===== src/rtl/rv64g_launch_scheduler.sv =====
// Launch-path issue scheduler: fixed-priority slot grant, register-lock scoreboard, one-deep launch stage.
// Optional macro RV64G_LAUNCH_WB_BYPASS_EN lets same-cycle writeback releases unblock eligibility.

package rv64g_pkg;
    localparam int unsigned NUM_OUTSTANDING = 2;
    localparam int unsigned NUM_REGS        = 32;
endpackage

module rv64g_launch_scheduler #(
    parameter int unsigned NS = rv64g_pkg::NUM_OUTSTANDING + 1,
    parameter int unsigned NR = rv64g_pkg::NUM_REGS,
    parameter int unsigned IW = $clog2(NS)
) (
    input  logic                   clk_i,
    input  logic                   arst_ni,
    input  logic                   clear_i,
    input  logic [NS-1:0]          slot_valid_i,
    output logic [NS-1:0]          slot_ready_o,
    input  logic [NS-1:0]          slot_jump_i,
    input  logic [NS-1:0][NR-1:0]  slot_reg_req_i,
    input  logic [NS-1:0][NR-1:0]  slot_rd_i,
    input  logic [NR-1:0]          wb_release_i,
    output logic [NR-1:0]          locks_o,
    output logic [IW-1:0]          launch_idx_o,
    output logic                   launch_valid_o,
    input  logic                   launch_ready_i
);

    // Register 0 is hardwired and never participates in locking.
    localparam logic [NR-1:0] REG_MASK = ~NR'(1);

    logic [NR-1:0] locks_q;
    logic          out_valid_q;
    logic [IW-1:0] out_idx_q;

    logic [NR-1:0] eff_locks;
    logic          out_free;
    logic [NS-1:0] grant;
    logic [IW-1:0] grant_idx;
    logic [NR-1:0] grant_rd;
    logic          launch;
    logic          older_jump;
    logic [NR-1:0] older_req;
    logic          found;

`ifdef RV64G_LAUNCH_WB_BYPASS_EN
    assign eff_locks = locks_q & ~wb_release_i;
`else
    assign eff_locks = locks_q;
`endif

    assign out_free = ~out_valid_q | launch_ready_i;

    // Oldest-first scan; older valid slots block younger ones on jumps and shared registers.
    always_comb begin
        grant      = '0;
        grant_idx  = '0;
        grant_rd   = '0;
        found      = 1'b0;
        older_jump = 1'b0;
        older_req  = '0;
        for (int i = 0; i < NS; i++) begin
            if (slot_valid_i[i] && !older_jump && !found && out_free && !clear_i
                && ((slot_reg_req_i[i] & eff_locks & REG_MASK) == '0)
                && ((slot_reg_req_i[i] & older_req) == '0)) begin
                grant[i]  = 1'b1;
                grant_idx = IW'(i);
                grant_rd  = slot_rd_i[i];
                found     = 1'b1;
            end
            if (slot_valid_i[i]) begin
                older_jump = older_jump | slot_jump_i[i];
                older_req  = older_req | slot_reg_req_i[i];
            end
        end
    end

    assign launch = |grant;

    // Launch stage and lock scoreboard; a set beats a release on the same bit.
    always_ff @(posedge clk_i or negedge arst_ni) begin
        if (!arst_ni) begin
            locks_q     <= '0;
            out_valid_q <= 1'b0;
            out_idx_q   <= '0;
        end else if (clear_i) begin
            locks_q     <= '0;
            out_valid_q <= 1'b0;
        end else if (launch) begin
            locks_q     <= (locks_q & ~wb_release_i) | (grant_rd & REG_MASK);
            out_valid_q <= 1'b1;
            out_idx_q   <= grant_idx;
        end else begin
            locks_q <= locks_q & ~wb_release_i;
            if (launch_ready_i && out_valid_q) begin
                out_valid_q <= 1'b0;
            end
        end
    end

    assign slot_ready_o   = grant;
    assign locks_o        = locks_q;
    assign launch_idx_o   = out_idx_q;
    assign launch_valid_o = out_valid_q;

endmodule


===== config.mk =====
export PLATFORM = asap7
export DESIGN_NAME = rv64g_launch_scheduler
export DESIGN_NICKNAME = d
export VERILOG_FILES = /design/src/rtl/rv64g_launch_scheduler.sv
export SDC_FILE = /design/constraint.sdc
export NUM_CORES = 1
export LEC_CHECK = 0
export BUFFER_PORTS_ARGS = -buffer_cell BUFx4_ASAP7_75t_R
export CAP_MARGIN = 20
export CORE_ASPECT_RATIO = 1.25
export CORE_MARGIN = 1
export CORE_UTILIZATION = 43
export CORNER = TC
export DETAILED_ROUTE_END_ITERATION = 6
export HOLD_SLACK_MARGIN = 6.0
export PLACE_DENSITY = 0.87
export SLEW_MARGIN = 20
export SYNTH_ARGS = -nofsm -noshare
export SYNTH_HDL_FRONTEND = slang
export SYNTH_SLANG_ARGS = --single-unit

===== constraint.sdc =====
# times in ps, capacitances in fF
create_clock -name clk_i -period 280 [get_ports clk_i]
set_clock_uncertainty 5 [all_clocks]
set_input_delay 14 -clock clk_i [delete_from_list [all_inputs] [get_ports clk_i]]
set_output_delay 14 -clock clk_i [all_outputs]
set_load 0.5 [all_outputs]

======== After elaboration in Yosys (flattened, before gate mapping) ========
Cells that the tools add are included.
storage, ports and cells
  bits in registers ....................... 35
  input bits .............................. 234
  output and inout port bits .............. 38
  logic and storage cells ................. 63
operators by class
  mux-type cells .......................... 18
  bitwise logic cells ..................... 13
  reductions and logical operators ........ 29
operators by type and width
  kind                 number
  two-way mux 32 bit   7
  bitwise AND 32 bit   6
  zero test 32 bit     5
  bitwise OR 32 bit    2
  inverter 32 bit      1
  logical AND 1 bit    16
  two-way mux 1 bit    10
  zero test 1 bit      5
  nonzero test 3 bit   1
  OR reduction 3 bit   1
  two-way mux 2 bit    1
  inverter 1 bit       2
  bitwise OR 1 bit     2
  AND reduction 2 bit  1

======== Longest topological paths before layout ========
Gate-level depths: netlist of run 1.
  depth after elaboration ................. 23
  mapped depth ............................ 9
  depth with buffers taken out ............ 8

======== Least setup slack after synthesis of run 1 ========
OpenSTA, ideal clock, no wires.
  path type ............................... register -> register
  start point ............................. register locks_q[29] (netlist: locks_o[29])
  end point ............................... register locks_q[25] (netlist: locks_o[25])
  data arrival time ....................... 300.5 ps
  path slack .............................. -44.4 ps
  stages on the path, launching flop included .. 10
  path buffers ............................ 1
  period minus slack after synthesis ...... 324.4 ps
  path through ............................ DFFASRHQNx1 -> INVx2 -> AO22x1 -> OR4x1 -> OR2x2 -> OR3x1 -> INVx2 -> BUFx6f -> AO32x1 -> AO211x2
on the way
  longest elaborated chain between the ends .. 21
  elaborated cells between the ends (all ways) .. 30
ends and longest elaborated chain
  item                                                            line    source
  start: declaration                                              32      logic [NR-1:0] locks_q;
  start signal: assignment                                        90      locks_q <= (locks_q & ~wb_release_i) | (grant_rd & REG_MASK);
  start signal: assignment                                        94      locks_q <= locks_q & ~wb_release_i;
  bitwise AND 32 bit *                                            64      && ((slot_reg_req_i[i] & eff_locks & REG_MASK) == '0)
  zero test 32 bit *                                              64
  logical AND 1 bit *                                             64
  two-way mux 1 bit *                                             63      if (slot_valid_i[i] && !older_jump && !found && out_free && !clear_i
  net slot_ready_o[0]                                             18      output logic [NS-1:0] slot_ready_o,
  zero test 1 bit                                                 63
  logical AND 1 bit (3 in series)                                 63
  logical AND 1 bit                                               64
  [2 not listed]                                                  -
  zero test 1 bit                                                 63
  logical AND 1 bit (3 in series)                                 63
  logical AND 1 bit                                               64
  logical AND 1 bit                                               65      && ((slot_reg_req_i[i] & older_req) == '0)) begin
  two-way mux 1 bit / two-way mux 32 bit (equally long branches)  63
  OR reduction 3 bit / bitwise OR 32 bit (equally long branches)  78, 90
  two-way mux 32 bit *                                            89      end else if (launch) begin
  two-way mux 32 bit *                                            86      end else if (clear_i) begin
Mark *: on every way through the listed nets, which the timed path passes. The rest lies on a longest branch.
A chain may end at the register's enable or synchronous reset.

======== Final worst setup path of run 1 ========
  start point ............................. register locks_q[2] (netlist: locks_o[2])
  end point ............................... output slot_ready_o[2]
on the way
  longest elaborated chain between the ends .. 18
  elaborated cells between the ends (all ways) .. 22
ends and longest elaborated chain
  item                             line
  bitwise AND 32 bit               64
  zero test 32 bit                 64
  logical AND 1 bit                64
  two-way mux 1 bit                63
  zero test 1 bit                  63
  logical AND 1 bit (3 in series)  63
  logical AND 1 bit                64
  logical AND 1 bit                65
  two-way mux 1 bit                63
  zero test 1 bit                  63
  logical AND 1 bit (3 in series)  63
  logical AND 1 bit *              64
  logical AND 1 bit *              65
  two-way mux 1 bit *              63
  end: declaration                 18
Mark *: on every way between the ends. The rest lies on a longest branch, timed or not.

==> flow_summary.toml, run 1 <==
[routing]
drt_iter0_markers = 250
avgRoutedWirePerCell_um = 3.01
drc = 0
vias = 8596
viasPerCell = 7.89
routed_wl_um = 3290
ant_nets = 0
first_pass_iters = 4

[sta]
rsz0062_at_grt = "true"
slew_headroom_pct = 48.7
tightest_slew_ps = 164
setup_viol = 37
hold_viol_final = 0
fmax_mhz = 2620
min_period_over_period_pct = 136
fin_crit_ps = 382
setup-tns-final_ps = -2987
finalWorstSetupSlack_ps = -102
slew_violations = 0

[floorplan]
die_area_um2 = 195
die_w_um = 12.7
start_util_pct = 43.8
core_um2 = 141
fp.dieH_um = 15.4
rows = 49
ios = 272

[place]
port_buffers = 267
gp_congestion = 0.727
hpwl_um = 2280

[min_path]
min_path_type = "in2reg"
whs_path_depth = 4
hold_end = "locks_o[2]"
hold_path.startpoint = "slot_rd_i[2]"

[yosys]
synthCells = 458
synthDistinctLibCells = 34
yosysSeqAreaShare_pct = 21.5
yosys_warnings = 1
synth_seq_cells = 35
netlist_area_um2 = 61.6
syn-mean-instance-area_um2 = 0.135

[cells_and_area]
area_growth_syn_to_layout_pct = 85.7
diodes = 0
finalNetCount = 1225
drive_above_1_share_pct = 65.5

[worst_setup_path]
cp_slowest_cell = "DFFASRHQNx1"
worst-path-max-fanout = 4
arrival_ps = 363
worstReg2RegStart = "locks_o[14]"
path_cells = "INVx2 > AO22x1 > OR4x1 > OR4x1 > OR4x1 > BUFx3 > NOR3x1 > BUFx4f"
max_stage_delay_ps = 71
critPathCaptureType = "output port"
ff2ff_setup_slack_ps = -94
crit_path_frequent_cell = "OR4x1"
startpoint_type = "register"
crit_required_ps = 261
path_class = "reg2out"
cp-startpoint = "locks_o[2]"
r2r_cells = 9
r2r-end = "locks_o[25]"

[grt]
grt_max_degree = 36
grt_pass1_vias = 8117
grt-ovfl-total = 0
grt_usage_pct = 19.1
use_m2_pct = 34.8
use_m3_pct = 39.3
m4_usage_pct = 6.91
grt_first_pass_wirelength_um = 4550
busiest_layer = "M3"

[clocking]
h-tree-depth = 2
cts_buffers = 5
clk_pin_slew_ps = 24
insertion_delay_ps = 57
cts_tree = "built"
root_buffer = "BUFx4"
cts.sinks = 35
ctsLongestPathBuffers = 2

[status]
outcome = "finished, violations left"
violations = "setup timing"

[power_and_ir_drop]
ir_drop_v = 0.00577
power_uw = 1380
p_leak_uw = 0.118
powerDensity_nw_per_um2 = 12000

[run]
maxCapViolCount = 0
through the flow:
step	utilization (%)	worst slack [ps]	hold slack, ps	area, um2	std cells
2_1_floorplan	-	-42.8	-12.2	63.4	492
3_3_place_gp	71.5	-53.2	28.1	101	933
3_5_place_dp	71.5	-62.2	28.9	101	933
4_1_cts	80.2	-92.1	6.61	113	1074
5_1_grt	81.3	-108	7.40	114	1090
6_report	81.3	-102	8.85	114	1090
registers in the layout, indices dropped and copies added (netlist names):
name / count
launch_valid_o: 1
locks_o: 32
launch_idx_o: 2
cells by family after synthesis:
logic type / count (synthesis) / share of synthesized area [%]
simple gates: 110 / 16.7
flops: 35 / 21.5
other cells: 1 / 0.0710
buf+inv: 98 / 9.30
compound gates: 214 / 52.4
worst max-delay path by stage:
stage / endpoint / slack [ps] / depth (start not counted)
floorplan: locks_o[10] / -43 / 8
global placement: locks_o[26] / -53 / 9
detailed placement: locks_o[26] / -62 / 8
CTS: slot_ready_o[2] / -92 / 8
global route: slot_ready_o[2] / -108 / 8
finish: slot_ready_o[2] / -102 / 8
critical path, delay by kind of cell (launching register included):
kind / cells / cell delay, ps
AND/OR/NAND/NOR: 4 / 138
flip-flops: 1 / 71
buffers and inverters: 3 / 64
AO/OA/AOI/OAI: 1 / 30
metal layers:
layer,up-vias,wire length [um]
M1,2824,-
M2,4198,780
M3,1204,1520
M4,362,580
M5,8,406
M6,0,2
M7,-,0
layout make-up:
cell class              instances  area, um2
tie cells                      35       1.53
repair buffers                519       49.6
multi-input cells             324       42.9
fillers                       479       26.3
flip-flops and latches         35       13.3
clock buffers                   6      0.583
inverters                      71       3.62
well taps                      98       2.86
clock inverters                 2      0.146
cells in the mapped netlist:
| cell | count | area (um2) |
|---|---|---|
| AND5x1 | 1 | 0.117 |
| AND3x1 | 32 | 2.80 |
| AO211x2 | 2 | 0.467 |
| OR2x2 | 5 | 0.437 |
| AO22x1 | 91 | 11.9 |
| TIEHIx1 | 1 | 0.0437 |
| AND4x2 | 1 | 0.117 |
| AO32x1 | 9 | 1.05 |
| NOR2x1 | 18 | 1.57 |
| OA33x2 | 1 | 0.146 |
| INVx1 | 49 | 2.14 |
| OR5x1 | 1 | 0.117 |
| OA31x2 | 2 | 0.437 |
| AO221x1 | 8 | 1.17 |
| BUFx2 | 20 | 1.46 |
| OAI21x1 | 6 | 0.700 |
| AND4x1 | 5 | 0.510 |
| BUFx6f | 4 | 0.583 |
| OA211x2 | 1 | 0.117 |
| NOR3x1 | 3 | 0.481 |
| INVx2 | 22 | 1.28 |
| BUFx3 | 3 | 0.262 |
| AND2x2 | 6 | 0.525 |
| AO21x1 | 3 | 0.262 |
| DFFASRHQNx1 | 35 | 13.3 |
| OR3x1 | 18 | 1.57 |
| NAND3x1 | 1 | 0.160 |
| OR4x1 | 16 | 1.63 |
| NAND2x1 | 3 | 0.262 |
| AOI22x1 | 21 | 3.06 |
| AOI221x1 | 2 | 0.408 |
| AO31x2 | 42 | 9.80 |
| OA21x2 | 25 | 2.55 |
| AOI211x1 | 1 | 0.175 |
power by group:
group / internal [uW] / switching, uW / total [uW]
Clock: 38.7 / 54.6 / 93.3
Combinational: 619 / 484 / 1100
Sequential: 155 / 27.1 / 182
Total: 813 / 565 / 1380
what timing repair did:
action                                  4_1_cts  5_1_grt
pin swaps                                    40       33
setup buffers                                38       22
endpoints found under the hold margin        68        2
endpoints found under the setup margin       37       37
resized for setup                            43       16
hold buffers                                 91        2
gates cloned                                  8        0
cell usage in the layout (no fill, tap or decap), drive strengths merged, types with 2 or more instances in the layout:
cell type  count
TIEHI         35
AO21           3
INV           73
OA31           2
AND3          32
OAI21          6
AO211          2
OR2            5
NAND2          3
DFFASRHQN     35
OR4           16
OA21          25
AND4           6
AO31          42
AOI221         2
AO32           9
AOI22         21
NOR2          18
NOR3           3
AO22          91
AND2           6
BUF          525
AO221          8
OR3           18
Note: power is estimated with default switching activity, not from simulation.
==> run 2: changes to the inputs <==
--- a/config.mk
+++ b/config.mk
@@ -9,11 +9,11 @@
 export CAP_MARGIN = 20
 export CORE_ASPECT_RATIO = 1.25
 export CORE_MARGIN = 1
-export CORE_UTILIZATION = 43
+export CORE_UTILIZATION = 35
 export CORNER = TC
 export DETAILED_ROUTE_END_ITERATION = 6
 export HOLD_SLACK_MARGIN = 6.0
-export PLACE_DENSITY = 0.87
+export PLACE_DENSITY = 0.72
 export SLEW_MARGIN = 20
 export SYNTH_ARGS = -nofsm -noshare
 export SYNTH_HDL_FRONTEND = slang
==> constraint.sdc (replaced) <==
# times in ps, capacitances in fF
create_clock -name clk_i -period 430 [get_ports clk_i]
set_clock_uncertainty 5 [all_clocks]
set_input_delay 21.5 -clock clk_i [delete_from_list [all_inputs] [get_ports clk_i]]
set_output_delay 21.5 -clock clk_i [all_outputs]
set_load 0.5 [all_outputs]
==> run 2 against run 1 <==
Largest power group unchanged. Register-to-register slack better by 130 ps. Setup slack better by 100 ps. Combinational power is 54% lower. First-iteration DRC count shrank 57%. Clock power is 23% lower. Wire length down 21%. The flow now finishes without violations. Core utilization decreased by 24 points. Final cell count decreased by 15%. Critical path depth is the same.
==> flow_summary.toml, run 2 (synthesis gave the netlist of run 1 again) <==
[status]
outcome = "completed"

[grt]
grt_max_degree = 38
grt_usage_pct = 13.1
grt_pass1_vias = 6708
grt-ovfl-total = 0
grt_first_pass_wirelength_um = 3730

[clocking]
ctsLongestPathBuffers = 2
insertion_delay_ps = 56
clk_pin_slew_ps = 23
cts_buffers = 5
h-tree-depth = 2
root_buffer = "BUFx4"
cts.sinks = 35
cts_tree = "built"

[routing]
routed_wl_um = 2610
avgRoutedWirePerCell_um = 2.82
drt_iter0_markers = 108
vias = 7028
ant_nets = 0
viasPerCell = 7.58
first_pass_iters = 4
drc = 0

[worst_setup_path]
arrival_ps = 402
worst-path-max-fanout = 31
path_cells = "INVx2 > AO22x1 > OR4x1 > OR2x2 > OR3x1 > BUFx10 > AND2x4 > BUFx4"
crit_buf_inv = 3
crit_required_ps = 404
path_class = "reg2out"
critPathCaptureType = "output port"
critical-path-top-delay-family = "simple AND/OR/NAND/NOR gates"
cp_slowest_cell = "DFFASRHQNx1"
startpoint_type = "register"
max_stage_delay_ps = 71

[place]
hpwl_um = 2130
port_buffers = 267
place_area_um2 = 91.9
dp_cells = 846
gp_congestion = 0.648

[sta]
setup-tns-final_ps = 0
slew_headroom_pct = 44.7
min_period_over_period_pct = 99.7
fin_crit_ps = 429
tightest_slew_ps = 177
holdWs_ps = 8.41
hold_viol_final = 0
slew_violations = 0
fmax_mhz = 2330
setup_viol = 0

[floorplan]
core_um2 = 172
start_util_pct = 35.7
fp.dieH_um = 16.8
rows = 54
die_area_um2 = 233
die_w_um = 13.9
ios = 272

[min_path]
min_path_type = "in2reg"

[power_and_ir_drop]
p_leak_uw = 0.0877
powerDensity_nw_per_um2 = 7100
ir_drop_v = 0.00197

[cells_and_area]
drive_above_1_share_pct = 56.4
most-common-layout-cells = "272 x BUFx4, 91 x AO22x1, 69 x BUFx2"
finalNetCount = 1052
area_growth_syn_to_layout_pct = 59.5
multiInputGateArea_um2 = 42.6
final_cells = 927
nFillCells = 865
final_area_um2 = 98.3
diodes = 0
register_area_um2 = 13.3
layout_commonest_cell = "BUFx4"
largest_reg_flops = 32

[run]
maxCapViolCount = 0
run 2: per-layer routing:
layer  track usage [%]  part of all wire, %  up-vias  wire (um)
M4                4.89                   14      209        364
M5                8.85                   11        2        299
M7                   0                    0        -          0
M3                24.8                   44      741       1150
M6                   0                    0        0          0
M1                   -                    -     2478          -
M2                26.2                   31     3598        800
run 2: worst paths after layout:
check / from / endpoint / slack [ps] / depth (start not counted)
max: locks_o[20] / slot_ready_o[1] / 1 / 8
min: slot_rd_i[75] / locks_o[11] / 8 / 3
max reg2reg: locks_o[24] / locks_o[25] / 33 / 9
min reg2reg: launch_idx_o[0] / launch_idx_o[0] / 66 / 2
max in group asynchronous: arst_ni / locks_o[25] / 359 / 3
min in group asynchronous: arst_ni / launch_idx_o[1] / 24 / 3
run 2: power by group:
part | switching [uW] | leakage [uW] | internal (uW)
Clock | 32.8 | 0.00114 | 38.8
Sequential | 16.0 | 0.00507 | 101
Combinational | 250 | 0.0815 | 260
run 2: area by class of cell:
| type | count | area share [%] |
|---|---|---|
| Multi-Input combinational cell | 324 | 43.4 |
| Timing Repair Buffer | 346 | 33.9 |
| Sequential cell | 35 | 13.5 |
| Inverter | 71 | 3.50 |
| Tap cell | 108 | 3.20 |
| Tie cell | 35 | 1.56 |
| Clock buffer | 8 | 0.949 |
run 2: what timing repair did:
item / CTS / global route
hold buffers: 65 / 3
resized for setup: 1 / 3
hold endpoints to repair: 61 / 3
setup endpoints to repair: 1 / 1
setup buffers: 1 / 4
run 2: worst register-to-register path: stages (launching register included):
cell and delay (ps):
DFFASRHQNx1 69, INVx2 21, AO22x1 33, OR4x1 41
OR4x1 46, OA33x2 64, BUFx3 42, AND2x2 31
AO211x2 25, BUFx2 18
run 2: stage by stage:
stage / power, uW / utilization (%) / setup WS (ps)
finish: 698 / 57.0 / 1.28
global route: 722 / 57.0 / -7.09
CTS: 691 / 56.6 / 1.49
detailed placement: 597 / 53.3 / 55.2
global placement: 594 / 53.3 / 58.1
floorplan: 438 / - / 106
==> run 3: changes to the inputs <==
--- a/config.mk
+++ b/config.mk
@@ -13,6 +13,7 @@
 export CORNER = TC
 export DETAILED_ROUTE_END_ITERATION = 6
 export HOLD_SLACK_MARGIN = 6.0
+export MAX_ROUTING_LAYER = M5
 export PLACE_DENSITY = 0.72
 export SLEW_MARGIN = 20
 export SYNTH_ARGS = -nofsm -noshare
==> run 3 against run 2 <==
Via count rose by 0.33%. Count of clock-buffer cells in the layout fell by 2. Global-route usage rose by 4.2 points. Wire length rose by 2.1%. Sequential cell count did not move. Sequential share of layout area fell by 0.14 points. First-iteration DRC count rose by 46%.
==> flow_summary.toml, run 3 (synthesis gave the netlist of run 1 again) <==
[grt]
use_m3_pct = 26.2
m4_usage_pct = 3.64
grt_pass1_vias = 6709
grt_max_degree = 38
grt_first_pass_wirelength_um = 3780
grt_usage_pct = 17.3
use_m2_pct = 27.6
busiest_layer = "M2"
grt-ovfl-total = 0

[min_path]
hold_path.startpoint = "slot_rd_i[40]"
whs_path_depth = 3
min_path_type = "in2reg"
hold_end = "locks_o[8]"

[sta]
min_period_over_period_pct = 97.5
fmax_mhz = 2390
setup-tns-final_ps = 0
slew_violations = 0
fin_crit_ps = 419
slew_headroom_pct = 44.3
tightest_slew_ps = 178
setup_viol = 0
hold_viol_final = 0
holdWs_ps = 8.22
rsz0062_at_grt = "false"

[worst_setup_path]
worstReg2RegStart = "locks_o[9]"
r2r_cells = 9
path_cells = "INVx2 > AO22x1 > OR4x1 > OR2x2 > OR3x1 > BUFx10 > AND2x4 > BUFx4"
startpoint_type = "register"
critPathCaptureType = "output port"
cp-startpoint = "locks_o[28]"
cp_slowest_cell = "DFFASRHQNx1"
path_class = "reg2out"
critical-path-top-delay-family = "simple AND/OR/NAND/NOR gates"
r2r-end = "locks_o[23]"
crit_required_ps = 404
arrival_ps = 393
crit_buf_inv = 3
worst-path-max-fanout = 16
max_stage_delay_ps = 68
ff2ff_setup_slack_ps = 32

[power_and_ir_drop]
power_frac_comb_pct = 73.4
ir_drop_v = 0.00248
powerDensity_nw_per_um2 = 7110
p_leak_uw = 0.0890
p_sw_share_pct = 43.5
seqPwrFrac_pct = 16.6
power_frac_clock_pct = 10.0
internal_power_uw = 399
power_switching_uw = 307

[floorplan]
die_w_um = 13.9
core_um2 = 172
start_util_pct = 35.7
rows = 54
die_area_um2 = 233
fp.dieH_um = 16.8
ios = 272

[clocking]
clk_pin_slew_ps = 24
cts_tree = "built"
ctsLongestPathBuffers = 2
cts.sinks = 35
root_buffer = "BUFx4"
insertion_delay_ps = 57
h-tree-depth = 2
cts_buffers = 5

[place]
port_buffers = 267
gp_congestion = 0.706
dp_cells = 846
place_area_um2 = 91.9
hpwl_um = 2140

[routing]
ant_nets = 0
first_pass_iters = 4
vias = 7051
drc = 0
avgRoutedWirePerCell_um = 2.83
drt_iter0_markers = 158
routed_wl_um = 2670
viasPerCell = 7.49

[cells_and_area]
finalNetCount = 1066
utilization_pct = 57.6
final_area_um2 = 99.3
diodes = 0
area_growth_syn_to_layout_pct = 61.2
nFillCells = 913
register_area_um2 = 13.3
most-common-layout-cells = "273 x BUFx4, 91 x AO22x1, 82 x BUFx2"
largest_reg_flops = 32
multiInputGateArea_um2 = 42.6
layout_commonest_cell = "BUFx4"
final_cells = 941
drive_above_1_share_pct = 57.1

[status]
outcome = "completed"

[run]
maxCapViolCount = 0
[run 3: timing repair]
item / CTS / global route
resized for setup: 1 / 4
setup buffers: 1 / 3
endpoints found under the hold margin: 64 / 5
endpoints found under the setup margin: 1 / 1
hold buffers: 75 / 7
gates cloned: 0 / 1
[run 3: power by group through the flow]
| stage | sequential (uW) | combinational [uW] | clock, uW |
|---|---|---|---|
| final | 117 | 519 | 70.4 |
| after global routing | 118 | 536 | 74.1 |
| after CTS | 117 | 504 | 71.4 |
| after detailed placement | 120 | 477 | 0 |
| after global placement | 119 | 475 | 0 |
| after floorplan | 117 | 321 | 0 |
[run 3: cell type report]
type	instances	area share, %
inverters	71	3.46
well taps	108	3.17
clock inverters	2	0.176
tie cells	35	1.54
repair buffers	360	34.6
clock buffers	6	0.719
multi-input cells	324	42.9
flip-flops and latches	35	13.4
[run 3: how the worst max path moves through the flow]
stage / endpoint / slack [ps] / depth (start not counted)
after detailed placement: locks_o[23] / 55 / 8
after global routing: slot_ready_o[1] / 2 / 8
after floorplan: locks_o[25] / 106 / 9
after CTS: slot_ready_o[1] / 2 / 8
after global placement: locks_o[30] / 58 / 8
final: slot_ready_o[1] / 11 / 8
[run 3: worst reg2reg max path, delay by kind of cell, from the launching register on]
| family | cells | stage delay, ps |
|---|---|---|
| flip-flops | 1 | 68 |
| AO/OA/AOI/OAI | 2 | 96 |
| AND/OR/NAND/NOR | 4 | 141 |
| buffers and inverters | 3 | 85 |
[run 3: per-stage QoR]
step | power [uW] | setup slack [ps]
global placement | 594 | 58.1
finish | 706 | 10.9
detailed placement | 596 | 55.0
floorplan | 438 | 106
global route | 729 | 2.04
CTS | 693 | 2.48
[run 3: per-layer routing]
metal	part of all wire [%]	routed length, um
M2	31	833
M3	45	1210
M4	13	355
M5	10	269
M6	0	0
M7	0	0
